File: src/rtl/batch_accumulator_if.sv
// ---------------------------------------------------------------------------
// batch_accumulator_if
// Bundle of the job-request, beat-stream and result signals between the
// controller side (master) and the batch accumulator (slave).
//
//   start     master->slave  job request, only honoured while the engine idles
//   len       master->slave  number of beats in the requested job
//   in_valid  master->slave  upstream beat valid
//   in_data   master->slave  beat payload, unsigned
//   in_ready  slave->master  engine accepts a beat this cycle
//   all       slave->master  one-cycle job-complete pulse
//   run       slave->master  engine is consuming beats
//   sum       slave->master  accumulated result, held after the job
//   count     slave->master  beats accepted in the current/last job
//   overflow  slave->master  sticky carry-out flag for the current/last job
// ---------------------------------------------------------------------------
interface batch_accumulator_if #(
    parameter int DATA_W = 8,
    parameter int ACC_W  = 16,
    parameter int LEN_W  = 8
);
    logic              start;
    logic [LEN_W-1:0]  len;
    logic              in_valid;
    logic [DATA_W-1:0] in_data;
    logic              in_ready;
    logic              all;
    logic              run;
    logic [ACC_W-1:0]  sum;
    logic [LEN_W-1:0]  count;
    logic              overflow;

    // Controller / stimulus side
    modport master (
        output start, len, in_valid, in_data,
        input  in_ready, all, run, sum, count, overflow
    );

    // Accumulator side
    modport slave (
        input  start, len, in_valid, in_data,
        output in_ready, all, run, sum, count, overflow
    );
endinterface

File: src/rtl/batch_accumulator.sv
// ---------------------------------------------------------------------------
// batch_accumulator
// Work engine that sums a fixed-length stream of unsigned beats. A job is
// requested with start/len while idle, beats are consumed while in RUN, and
// a one-cycle 'all' pulse marks completion. Sum, count and overflow stay
// held for readout until the next accepted start.
//
// Ports:
//   clk   rising-edge clock for all logic
//   rst   synchronous, active-high reset
//   bus   batch_accumulator_if.slave (start, len, in_valid, in_data in;
//         in_ready, all, run, sum, count, overflow out)
//
// Configuration macro:
//   BATCH_ACC_SATURATE_EN  defined   -> sum clamps to all-ones on overflow
//                          undefined -> sum wraps modulo 2^ACC_W
//   overflow is flagged in both builds.
// ---------------------------------------------------------------------------
module batch_accumulator #(
    parameter int DATA_W = 8,
    parameter int ACC_W  = 16,
    parameter int LEN_W  = 8
) (
    input logic                clk,
    input logic                rst,
    batch_accumulator_if.slave bus
);

    typedef enum logic [1:0] {
        IDLE = 2'd0,
        RUN  = 2'd1,
        DONE = 2'd2
    } state_t;

    state_t            state_q, state_d;
    logic [LEN_W-1:0]  len_q, len_d;
    logic [ACC_W-1:0]  sum_q, sum_d;
    logic [LEN_W-1:0]  count_q, count_d;
    logic              overflow_q, overflow_d;

    logic              accept;
    logic              lastBeat;
    logic [ACC_W:0]    addFull;

    // A beat moves only while RUN advertises in_ready, so accept never
    // fires in IDLE or DONE and count can never pass len_q.
    assign accept   = bus.in_valid && (state_q == RUN);
    assign lastBeat = (count_q == len_q - 1'b1);

    // One extra bit on the adder exposes the carry out of the ACC_W-bit sum.
    assign addFull = {1'b0, sum_q} + {{(ACC_W - DATA_W + 1){1'b0}}, bus.in_data};

    // State register: reset forces IDLE regardless of where the job was,
    // which also abandons a running job without an 'all' pulse.
    always_ff @(posedge clk) begin
        if (rst) begin
            state_q <= IDLE;
        end else begin
            state_q <= state_d;
        end
    end

    // Next-state logic: a zero-length job skips RUN and completes straight
    // away; DONE always returns to IDLE so a start seen there is dropped.
    always_comb begin
        state_d = state_q;
        case (state_q)
            IDLE: begin
                if (bus.start) begin
                    state_d = (bus.len == '0) ? DONE : RUN;
                end
            end
            RUN: begin
                if (accept && lastBeat) begin
                    state_d = DONE;
                end
            end
            DONE:    state_d = IDLE;
            default: state_d = IDLE;
        endcase
    end

    // Moore outputs decoded purely from the registered state.
    always_comb begin
        bus.in_ready = 1'b0;
        bus.run      = 1'b0;
        bus.all      = 1'b0;
        case (state_q)
            RUN: begin
                bus.in_ready = 1'b1;
                bus.run      = 1'b1;
            end
            DONE:    bus.all = 1'b1;
            default: ;
        endcase
    end

    // Datapath next-state: a new job clears the results and latches len so
    // later changes on the len input are ignored; each accepted beat adds to
    // the sum and sets the sticky overflow flag on carry out.
    always_comb begin
        len_d      = len_q;
        sum_d      = sum_q;
        count_d    = count_q;
        overflow_d = overflow_q;
        if (state_q == IDLE && bus.start) begin
            len_d      = bus.len;
            sum_d      = '0;
            count_d    = '0;
            overflow_d = 1'b0;
        end else if (accept) begin
            count_d = count_q + 1'b1;
`ifdef BATCH_ACC_SATURATE_EN
            // Clamped sum stays at all-ones: any nonzero add carries again.
            sum_d = addFull[ACC_W] ? {ACC_W{1'b1}} : addFull[ACC_W-1:0];
`else
            sum_d = addFull[ACC_W-1:0];
`endif
            if (addFull[ACC_W]) begin
                overflow_d = 1'b1;
            end
        end
    end

    // Datapath registers, cleared by reset so an aborted job leaves no
    // partial result behind.
    always_ff @(posedge clk) begin
        if (rst) begin
            len_q      <= '0;
            sum_q      <= '0;
            count_q    <= '0;
            overflow_q <= 1'b0;
        end else begin
            len_q      <= len_d;
            sum_q      <= sum_d;
            count_q    <= count_d;
            overflow_q <= overflow_d;
        end
    end

    assign bus.sum      = sum_q;
    assign bus.count    = count_q;
    assign bus.overflow = overflow_q;

endmodule

File: src/flat_wrapper.sv
// flat-port wrapper written by rule: the top's interface ports become plain ports
module batch_accumulator_flat 
#(
    parameter int DATA_W = 8,
    parameter int ACC_W  = 16,
    parameter int LEN_W  = 8
)
  (clk, rst, bus_start, bus_len, bus_in_valid, bus_in_data, bus_in_ready, bus_all, bus_run, bus_sum, bus_count, bus_overflow);
  batch_accumulator_if #(.DATA_W(DATA_W), .ACC_W(ACC_W), .LEN_W(LEN_W)) bus_i ();
  input logic clk;
  input logic rst;
  input wire logic [$bits(bus_i.start)-1:0] bus_start;
  input wire logic [$bits(bus_i.len)-1:0] bus_len;
  input wire logic [$bits(bus_i.in_valid)-1:0] bus_in_valid;
  input wire logic [$bits(bus_i.in_data)-1:0] bus_in_data;
  output wire logic [$bits(bus_i.in_ready)-1:0] bus_in_ready;
  output wire logic [$bits(bus_i.all)-1:0] bus_all;
  output wire logic [$bits(bus_i.run)-1:0] bus_run;
  output wire logic [$bits(bus_i.sum)-1:0] bus_sum;
  output wire logic [$bits(bus_i.count)-1:0] bus_count;
  output wire logic [$bits(bus_i.overflow)-1:0] bus_overflow;
  assign bus_i.start = bus_start;
  assign bus_i.len = bus_len;
  assign bus_i.in_valid = bus_in_valid;
  assign bus_i.in_data = bus_in_data;
  assign bus_in_ready = bus_i.in_ready;
  assign bus_all = bus_i.all;
  assign bus_run = bus_i.run;
  assign bus_sum = bus_i.sum;
  assign bus_count = bus_i.count;
  assign bus_overflow = bus_i.overflow;
  batch_accumulator #(.DATA_W(DATA_W), .ACC_W(ACC_W), .LEN_W(LEN_W)) u_core (.clk(clk), .rst(rst), .bus(bus_i));
endmodule
File: config.mk
export PLATFORM = asap7
export DESIGN_NAME = batch_accumulator_flat
export DESIGN_NICKNAME = d
export VERILOG_FILES = /design/src/rtl/batch_accumulator_if.sv /design/src/rtl/batch_accumulator.sv /design/src/flat_wrapper.sv
export SDC_FILE = /design/constraint.sdc
export NUM_CORES = 1
export LEC_CHECK = 0
export BUFFER_PORTS_ARGS = -buffer_cell BUFx2_ASAP7_75t_R
export CAP_MARGIN = 20
export CORE_ASPECT_RATIO = 1.75
export CORE_MARGIN = 1
export CORE_UTILIZATION = 40
export CORNER = TC
export CTS_BUF_LIST = BUFx16f_ASAP7_75t_R
export CTS_CLUSTER_SIZE = 8
export DETAILED_ROUTE_END_ITERATION = 8
export SYNTH_ARGS = -nofsm -noshare
export SYNTH_HDL_FRONTEND = slang
export SYNTH_SLANG_ARGS = --single-unit
File: constraint.sdc
# times in ps, capacitances in fF
create_clock -name clk -period 560 [get_ports clk]
set_input_delay 112 -clock clk [delete_from_list [all_inputs] [get_ports clk]]
set_output_delay 112 -clock clk [all_outputs]
set_load 5 [all_outputs]
# Word-level counts from Yosys, hierarchy flattened
# Cells that the tools add are included.
[totals] register_bits=35 input_bits=20
[op_classes] n_addsub=3 n_eq_ne=5 n_mux=6 reduce_logical=8
[op_table] operator="$add 16x8->17" n=1
[op_table] operator="$add 8x1->8 const B" n=1
[op_table] operator="$eq 8x8->1" n=1
[op_table] operator="$logic_not 8->1" n=1
[op_table] operator="$sub 8x1->8 const B" n=1
[op_table] operator="$mux 2" n=3
[op_table] operator="$ne 2x2->1 const B" n=2
[op_table] operator="$pmux 2 s2" n=1
[op_table] operator="$reduce_and 2->1" n=2
[op_table] operator="$logic_and 1x1->1" n=3
[op_table] operator="$eq 2x1->1 const B" n=1
[op_table] operator="$eq 2x2->1 const B" n=1
[op_table] operator="$logic_not 2->1" n=1
[op_table] operator="$mux 1" n=2
[op_table] operator="$reduce_or 2->1" n=1

# Depth between registers and ports, before layout
# Gate-level depths: netlist of run 1.
[logic_depth] word_depth=5 depth_mapped=9 mapped_depth_nobuf=9

# Worst setup path before layout of run 1
# OpenSTA, ideal clock, no wires.
[synth_timing] path_kind="input to register" startpoint="input port bus_in_data[0]" endpoint="register u_core.sum_q[14], in the netlist u_core.bus.sum[14]" setup_time_ps=17.4 arrival_time_ps=355.2 required_ps=542.6 path_slack_ps=187.5 path_stages=8 n_path_buf=0 path_cell_list="AND2x2 FAx1 MAJx2 MAJx2 OA211x2 OR5x1 XNOR2x2 AND2x2"
[synth_via] elab_chain_cells=1
[synth_rtl] element="from (decl)" line_no="flat_wrapper.sv:15" text="input wire logic [$bits(bus_i.in_data)-1:0] bus_in_data;"
[synth_rtl] element="$add 16x8->17" line_no="batch_accumulator.sv:51" text="assign addFull = {1'b0, sum_q} + {{(ACC_W - DATA_W + 1){1'b0}}, bus.in_data};"
[synth_rtl] element="to (signal assigned)" line_no="batch_accumulator.sv:135" text="sum_q <= sum_d;"
[synth_rtl] element="to (decl)" line_no="batch_accumulator.sv:37" text="logic [ACC_W-1:0] sum_q, sum_d;"
# No other way between the ends.
# A chain may end at the register's enable or synchronous reset.

# Final worst setup path of run 1
# Same ends and word-level chain as after synthesis.

==> results.toml, run 1 <==
[status]
status = "finished, final reports clean"

[global_routing]
grtUsagem4_pct = 2.46
gr-total-overflow = 0
track_usage_pct = 6.41
top_usage_layer = "M3"
grt_first_pass_wirelength_um = 964
use_m3_pct = 15.1
grt_max_degree = 25
gr-usage-m2_pct = 10.3
grt_pass1_vias = 2317

[power_and_ir_drop]
combPwrFrac_pct = 17.4
swShare_pct = 24.4
p_leak_nw = 34.5
seqPwrFrac_pct = 39.3
p_int_mw = 0.159
pwr-share-clk_pct = 43.3
power.density_mw_per_mm2 = 5580
p_switching_mw = 0.0515
vdd_ir_drop_max_mv = 2.01

[floorplanning]
fp.dieH_um = 13.6
core_area_um2 = 74.7
io_pins = 48
fp-row-count = 42
start_util_pct = 41.1
dieWidth_um = 8.62
dieArea_um2 = 117

[detailed_routing]
viasPerCell = 5.84
drc = 0
finalWirelength_um = 584
m2_length_um = 190
dr.pass1.iters = 2
vias = 2202
wl_per_cell_um = 1.55
wl_m4_um = 35
ant_nets = 0
dr_wl_m3_um = 325
drtIter0Drc = 41

[setup_path]
cp-end-kind = "flip-flop"
worstSetupPathType = "input port to flip-flop"
r2r_end = "u_core.bus.sum[14]"
cp.arrival_ps = 384
r2r_start = "u_core.bus.sum[0]"
required_ps = 585
critPathLaunchType = "input port"
ff2ff_setup_slack_ps = 212
cp_max_fo = 6
worstRegToRegCells = 9

[sta]
setup_slack_ps = 202
skew_ps = 2.01
slew_headroom_pct = 46.3
rsz0062_at_grt = "false"
hold_viol = 0
fin_setup_tns_ps = 0
worst_slew_pin_slew_ps = 172
finalSetupViolCount = 0
max_freq_ghz = 2.79
final.period_utilization_pct = 64.0
min_period_ps = 358
drv_slew = 0

[finish]
layout_common_cells = "BUFx2, DFFHQNx1, INVx1, XNOR2x2, AND3x1"
final_common_cell = "BUFx2"
antenna_cells = 0
layout-drive-gt1-share_pct = 42.3
fin_nets = 315
syn2layout_area_growth_pct = 23.1
finish.instance_area_um2 = 37.8

[clocking]
clock_latency_ps = 40
htree_num_levels = 2
root_buffer = "BUFx16f"
hold_buffers = 0
clkTransAtPathRegs_ps = 9
ctsResizeCount = 0
cts_buffers = 5
cts_setup_buffers = 0
cts_sinks = 35
clockBufferDepth = 2
cts_tree = "done"

[worst_hold_path]
hold_class = "flip-flop to flip-flop"
min_from = "u_core.bus.overflow"
min_to = "u_core.bus.overflow"
hold_depth = 1

[place]
gp_congestion = 0.527
place_hpwl_um = 470
placed_area_um2 = 36.1
io_buffers = 47
place_ws_ps = 157

[yosys]
synth_area_um2 = 30.7
synth_cells = 246
synth-async-reset-ratio_pct = 0
avgSynthCellArea_um2 = 0.125
ys_ff_latch = 35
ys_seq_area_share_pct = 33.2
synth_ff_type = "DFFHQNx1"
syn_nets = 267
synth_warnings = 1
ys_types = 30

[job]
drv_cap = 0
## registers in the layout, summed over array words and instances (netlist names)
signal               flops
u_core.bus.sum          16
u_core.bus.count         8
u_core.len_q             8
u_core.state_q           2
u_core.bus.overflow      1
## how the worst max path moves through the flow
stage                               from  depth (start not counted)                  to
after detailed placement  bus_in_data[0]                          9  u_core.bus.sum[14]
after global routing      bus_in_data[0]                          9  u_core.bus.sum[14]
after floorplan           bus_in_data[0]                          8  u_core.bus.sum[14]
after global placement    bus_in_data[0]                          9  u_core.bus.sum[14]
final                     bus_in_data[0]                          9  u_core.bus.sum[14]
after CTS                 bus_in_data[0]                          9  u_core.bus.sum[14]
## metrics by stage
stage	power (mW)	util (%)	std cells	hold slack (ps)
floorplan	0.114	-	246	50.4
global placement	0.121	48.4	371	52.4
detailed placement	0.121	48.4	371	53.1
CTS	0.212	50.6	377	53.2
global route	0.216	50.6	377	56.8
finish	0.211	50.6	377	52.4
## synthesized netlist by cell type (2+ instances only)
master     n  area, um2
AOI21x1    6      0.700
NOR2x1     3      0.262
NAND2x1   18       1.57
AO32x1     2      0.233
AND2x2    13       1.14
OA211x2   12       1.40
OAI21x1    9       1.05
MAJx2      5      0.656
INVx2      4      0.233
OR2x2      7      0.612
INVx1     33       1.44
OA21x2     6      0.612
OR3x1     12       1.05
OR5x1      4      0.467
AO22x1     3      0.394
AND3x1    20       1.75
DFFHQNx1  35       10.2
OR4x1      6      0.612
AND4x1     6      0.612
XNOR2x2   21       3.37
BUFx2      6      0.437
AO21x1     7      0.612
## worst max-delay path, cell delays in order
cell and delay [ps]:
BUFx2 16, AND2x2 22, FAx1 24, MAJx2 35, MAJx2 32, OA211x2 42
OR5x1 49, XNOR2x2 30, AND2x2 19
## cell families (layout without fill, tap and decap cells)
kind of cell    count (synthesis)  count (layout)  share of synthesized area [%]
fa+ha+maj                       6               6                           2.80
compound gates                 48              48                           17.9
simple gates                   91              91                           27.1
flops                          35              35                           33.2
buf+inv                        43              90                           6.89
xor+xnor                       23              23                           12.1
## power groups by stage
stage	sequential [mW]	clock (mW)	combinational (mW)
floorplan	0.0837	0	0.0307
global placement	0.0844	0	0.0368
detailed placement	0.0844	0	0.0370
CTS	0.0829	0.0922	0.0371
global route	0.0831	0.0946	0.0387
finish	0.0828	0.0914	0.0368
## cell type report
type,instances,area [um2]
clock buffer,5,1.60
clock inverter,1,0.0437
fill,456,36.9
inverter,37,1.68
multi-input combinational,168,18.4
sequential,35,10.2
tap,84,2.45
timing repair buffer,47,3.43
## metal layers
layer,vias to the layer above,share of wire [%]
M1,930,-
M2,1161,33
M3,76,56
M4,35,6.0
M5,0,5.5
M6,0,0
M7,-,0
Note: power is estimated with default switching activity, not from simulation.
==> run 2: changes to the inputs <==
Clock period 560 ps to 360 ps, I/O delays scaled along.
==> results.toml, run 2 (synthesis gave the netlist of run 1 again) <==
[sta]
drv_slew = 0
fin_setup_tns_ps = 0
hold_viol = 0
max_freq_ghz = 2.94
min_period_ps = 340
worst_slew_pin_slew_ps = 116
rsz0062_at_grt = "false"
slew_headroom_pct = 63.6
skew_ps = 2.09
final.period_utilization_pct = 94.4
finalSetupViolCount = 0

[clocking]
root_buffer = "BUFx16f"
clkTransAtPathRegs_ps = 10
htree_num_levels = 2
hold_buffers = 0
ctsResizeCount = 0
clock_latency_ps = 40
clockBufferDepth = 2
cts_setup_buffers = 0
cts_sinks = 35
cts_tree = "done"
cts_buffers = 5

[setup_path]
critPathLaunchType = "flip-flop"
cp_max_fo = 6
crit_chain = "INVx1 -> AND2x2 -> FAx1 -> MAJx2 -> MAJx2 -> OA211x2 -> OR5x1 -> XNOR2x2 -> AND2x2"
cp.arrival_ps = 366
critPathSlowestCell = "DFFHQNx1"
critPathMaxStageDelay_ps = 56
cp-end-kind = "flip-flop"
worstSetupPathType = "flip-flop to flip-flop"
required_ps = 387

[worst_hold_path]
hold_class = "input port to flip-flop"

[finish]
antenna_cells = 0
layout_common_cells = "BUFx2, INVx1, DFFHQNx1, XNOR2x2, AND3x1"
fillerInstances = 449
syn2layout_area_growth_pct = 25.1
register_area_um2 = 10.2
largest_reg_flops = 16
layout-drive-gt1-share_pct = 43.5
final_common_cell = "BUFx2"
fin_nets = 321
multi_input_area_um2 = 18.4

[detailed_routing]
drtIter0Drc = 23
dr.pass1.iters = 3
viasPerCell = 6.03
wl_per_cell_um = 1.58
vias = 2323
finalWirelength_um = 607
drc = 0
ant_nets = 0

[floorplanning]
start_util_pct = 41.1
core_area_um2 = 74.7
dieWidth_um = 8.62
fp.dieH_um = 13.6
io_pins = 48
fp-row-count = 42
dieArea_um2 = 117

[global_routing]
grt_pass1_vias = 2323
gr-total-overflow = 0
track_usage_pct = 6.67
grt_max_degree = 18
grt_first_pass_wirelength_um = 998

[power_and_ir_drop]
p_leak_nw = 35.6
power_mw = 0.332
power.density_mw_per_mm2 = 8650
vdd_ir_drop_max_mv = 3.76

[job]
drv_cap = 0

[place]
gp_congestion = 0.527
io_buffers = 47
place_hpwl_um = 488

[status]
status = "finished, final reports clean"
## run 2: cell types whose count changed in the layout (fill, tap and decap cells not counted), sizes merged
cell  change
BUF       +6
INV       +2
## run 2: metrics by stage
stage / util, % / hold slack, ps / instance area [um2] / instances / worst slack (ps)
after detailed placement: 49.1 / 52.9 / 36.7 / 377 / 3.57
final: 51.4 / 48.9 / 38.4 / 385 / 20.1
after global placement: 49.1 / 52.5 / 36.7 / 377 / 5.94
after CTS: 51.4 / 48.1 / 38.4 / 385 / 19.6
after floorplan: - / 50.4 / 30.7 / 246 / 0.960
after global routing: 51.4 / 48.1 / 38.4 / 385 / 9.00
## run 2: routing by layer
| metal | part of all wire, % | global-route usage, % | wire length (um) | vias to the layer above |
|---|---|---|---|---|
| M3 | 55 | 15.4 | 334 | 102 |
| M5 | 5.6 | 3.06 | 34 | 0 |
| M6 | 0 | 0 | 0 | 0 |
| M1 | - | - | - | 945 |
| M2 | 32 | 11.3 | 196 | 1240 |
| M7 | 0 | 0 | 0 | - |
| M4 | 6.8 | 2.46 | 41 | 36 |
## run 2: final cells by class
cell class	count	area share, %
clock buffer	5	4.17
clock inverter	3	0.380
inverter	37	4.36
multi-input combinational	168	47.9
sequential	35	26.6
tap	84	6.38
timing repair buffer	53	10.3
## run 2: critical path: cells and delay by family (launching register included)
kind / cells / cell delay (ps)
compound gates: 1 / 41
xor+xnor: 1 / 30
flops: 1 / 56
fa+ha+maj: 3 / 87
buf+inv: 1 / 20
simple gates: 3 / 92
## run 2: final timing paths
kind | start | endpoint | slack [ps] | cells after the start
setup reg to reg | u_core.bus.sum[0] | u_core.bus.sum[14] | 20 | 9
hold / removal | rst | u_core.state_q[0] | 49 | 2
hold reg to reg | u_core.bus.overflow | u_core.bus.overflow | 53 | 1
setup / recovery | u_core.bus.sum[0] | u_core.bus.sum[14] | 20 | 9
## run 2: report_power, final
| group | switching (mW) | leakage, nW | internal [mW] |
|---|---|---|---|
| Clock | 0.0479 | 2.66 | 0.0973 |
| Combinational | 0.0288 | 25.2 | 0.0298 |
| Sequential | 0.00560 | 7.74 | 0.123 |
==> run 3: changes to the inputs <==
Settings changed: CELL_PAD_IN_SITES_DETAIL_PLACEMENT set to 1, CELL_PAD_IN_SITES_GLOBAL_PLACEMENT set to 1, PLACE_DENSITY_LB_ADDON set to 0.1, TNS_END_PERCENT set to 30.
Clock period 360 ps to 366 ps, I/O delays scaled along.
==> results.toml, run 3 (synthesis gave the netlist of run 1 again) <==
[global_routing]
grt_first_pass_wirelength_mm = 1.04
gr-total-overflow = 0
grt_pass1_vias = 2383
track_usage_pct = 7.04
grt_max_degree = 16

[setup_path]
critPathLaunchType = "flip-flop"
worstSetupPathType = "flip-flop to flip-flop"
cp.arrival_ps = 372
crit_chain = "INVx1 -> AND2x2 -> FAx1 -> MAJx2 -> MAJx2 -> OA211x2 -> OR5x1 -> XNOR2x2 -> AND2x2"
worstRegToRegCells = 9
critPathSlowestCell = "DFFHQNx1"
critPathMaxStageDelay_ps = 56
cp-end-kind = "flip-flop"
required_ps = 394
cp_max_fo = 6

[sta]
worst_slew_pin_slew_ps = 120
finalSetupViolCount = 0
rsz0062_at_grt = "false"
final.period_utilization_pct = 94.0
drv_slew = 0
max_freq_ghz = 2.91
fin_setup_tns_ps = 0
min_period_ps = 344
slew_headroom_pct = 62.5
skew_ps = 2.16
hold_viol = 0

[worst_hold_path]
hold_class = "input port to flip-flop"
hold_depth = 2

[finish]
layout-drive-gt1-share_pct = 43.8
layout_common_cells = "BUFx2, DFFHQNx1, INVx1, XNOR2x2, AND3x1"
largest_reg_flops = 16
final_util_pct = 51.2
fillerInstances = 549
final_common_cell = "BUFx2"
syn2layout_area_growth_pct = 24.7
fin_nets = 319
antenna_cells = 0

[detailed_routing]
viasPerCell = 5.84
vias = 2237
wl_per_cell_um = 1.67
drc = 0
finalWirelength_um = 638
dr.pass1.iters = 4
drtIter0Drc = 24
ant_nets = 0

[clocking]
cts_sinks = 35
clock_latency_ps = 40
hold_buffers = 0
htree_num_levels = 2
clockBufferDepth = 2
ctsResizeCount = 0
cts_buffers = 5
cts_tree = "done"
cts_setup_buffers = 0
clkTransAtPathRegs_ps = 10
root_buffer = "BUFx16f"

[job]
drv_cap = 0

[floorplanning]
start_util_pct = 41.1
dieWidth_um = 8.62
fp-row-count = 42
dieArea_um2 = 117
io_pins = 48
core_area_um2 = 74.7
fp.dieH_um = 13.6

[power_and_ir_drop]
power.density_mw_per_mm2 = 8640
vdd_ir_drop_max_mv = 3.17
p_leak_nw = 35.3

[place]
io_buffers = 47
place_hpwl_um = 522
gp_congestion = 0.565

[status]
status = "finished, final reports clean"
-- run 3: critical path: cells and delay by family (launching register included) --
family	cells	cell delay, ps
flip-flops	1	56
AO/OA/AOI/OAI	1	42
adder cells (fa/ha/maj)	3	92
XOR/XNOR	1	30
buffers and inverters	1	19
AND/OR/NAND/NOR	3	91
-- run 3: per-stage QoR --
step / setup WS [ps] / instances / hold WS (ps) / power [mW] / area, um2
floorplan: 6.96 / 246 / 50.4 / 0.175 / 30.7
global placement: 4.71 / 375 / 55.3 / 0.187 / 36.5
detailed placement: 3.45 / 375 / 55.8 / 0.187 / 36.5
CTS: 21.5 / 383 / 49.0 / 0.333 / 38.3
global route: 10.8 / 383 / 51.5 / 0.341 / 38.3
finish: 22.0 / 383 / 50.3 / 0.331 / 38.3
-- run 3: per-layer routing --
metal / track usage [%] / part of all wire [%] / wire length (um)
M2: 11.3 / 33 / 210
M3: 17.0 / 57 / 364
M4: 2.42 / 4.7 / 30
M5: 3.21 / 5.2 / 33
M6: 0 / 0 / 0
M7: 0 / 0 / 0
-- run 3: cell type report --
| cell class | instances | area (um2) | share of cell area, % |
|---|---|---|---|
| clock buffers | 5 | 1.60 | 4.19 |
| clock inverters | 3 | 0.190 | 0.495 |
| inverters | 37 | 1.68 | 4.38 |
| multi-input cells | 168 | 18.4 | 48.0 |
| flip-flops and latches | 35 | 10.2 | 26.7 |
| well taps | 84 | 2.45 | 6.40 |
| repair buffers | 51 | 3.78 | 9.86 |
-- run 3: where the power goes --
part	internal (mW)	switching, mW
sequential	0.121	0.00580
combinational	0.0292	0.0285
clock	0.0965	0.0498
total	0.247	0.0842
-- run 3: final timing paths --
check                                    startpoint             endpoint  slack, ps
worst max-delay path              u_core.bus.sum[0]   u_core.bus.sum[14]         22
worst min-delay path                            rst    u_core.state_q[0]         50
worst max register to register    u_core.bus.sum[0]   u_core.bus.sum[14]         22
worst min register to register  u_core.bus.overflow  u_core.bus.overflow         54
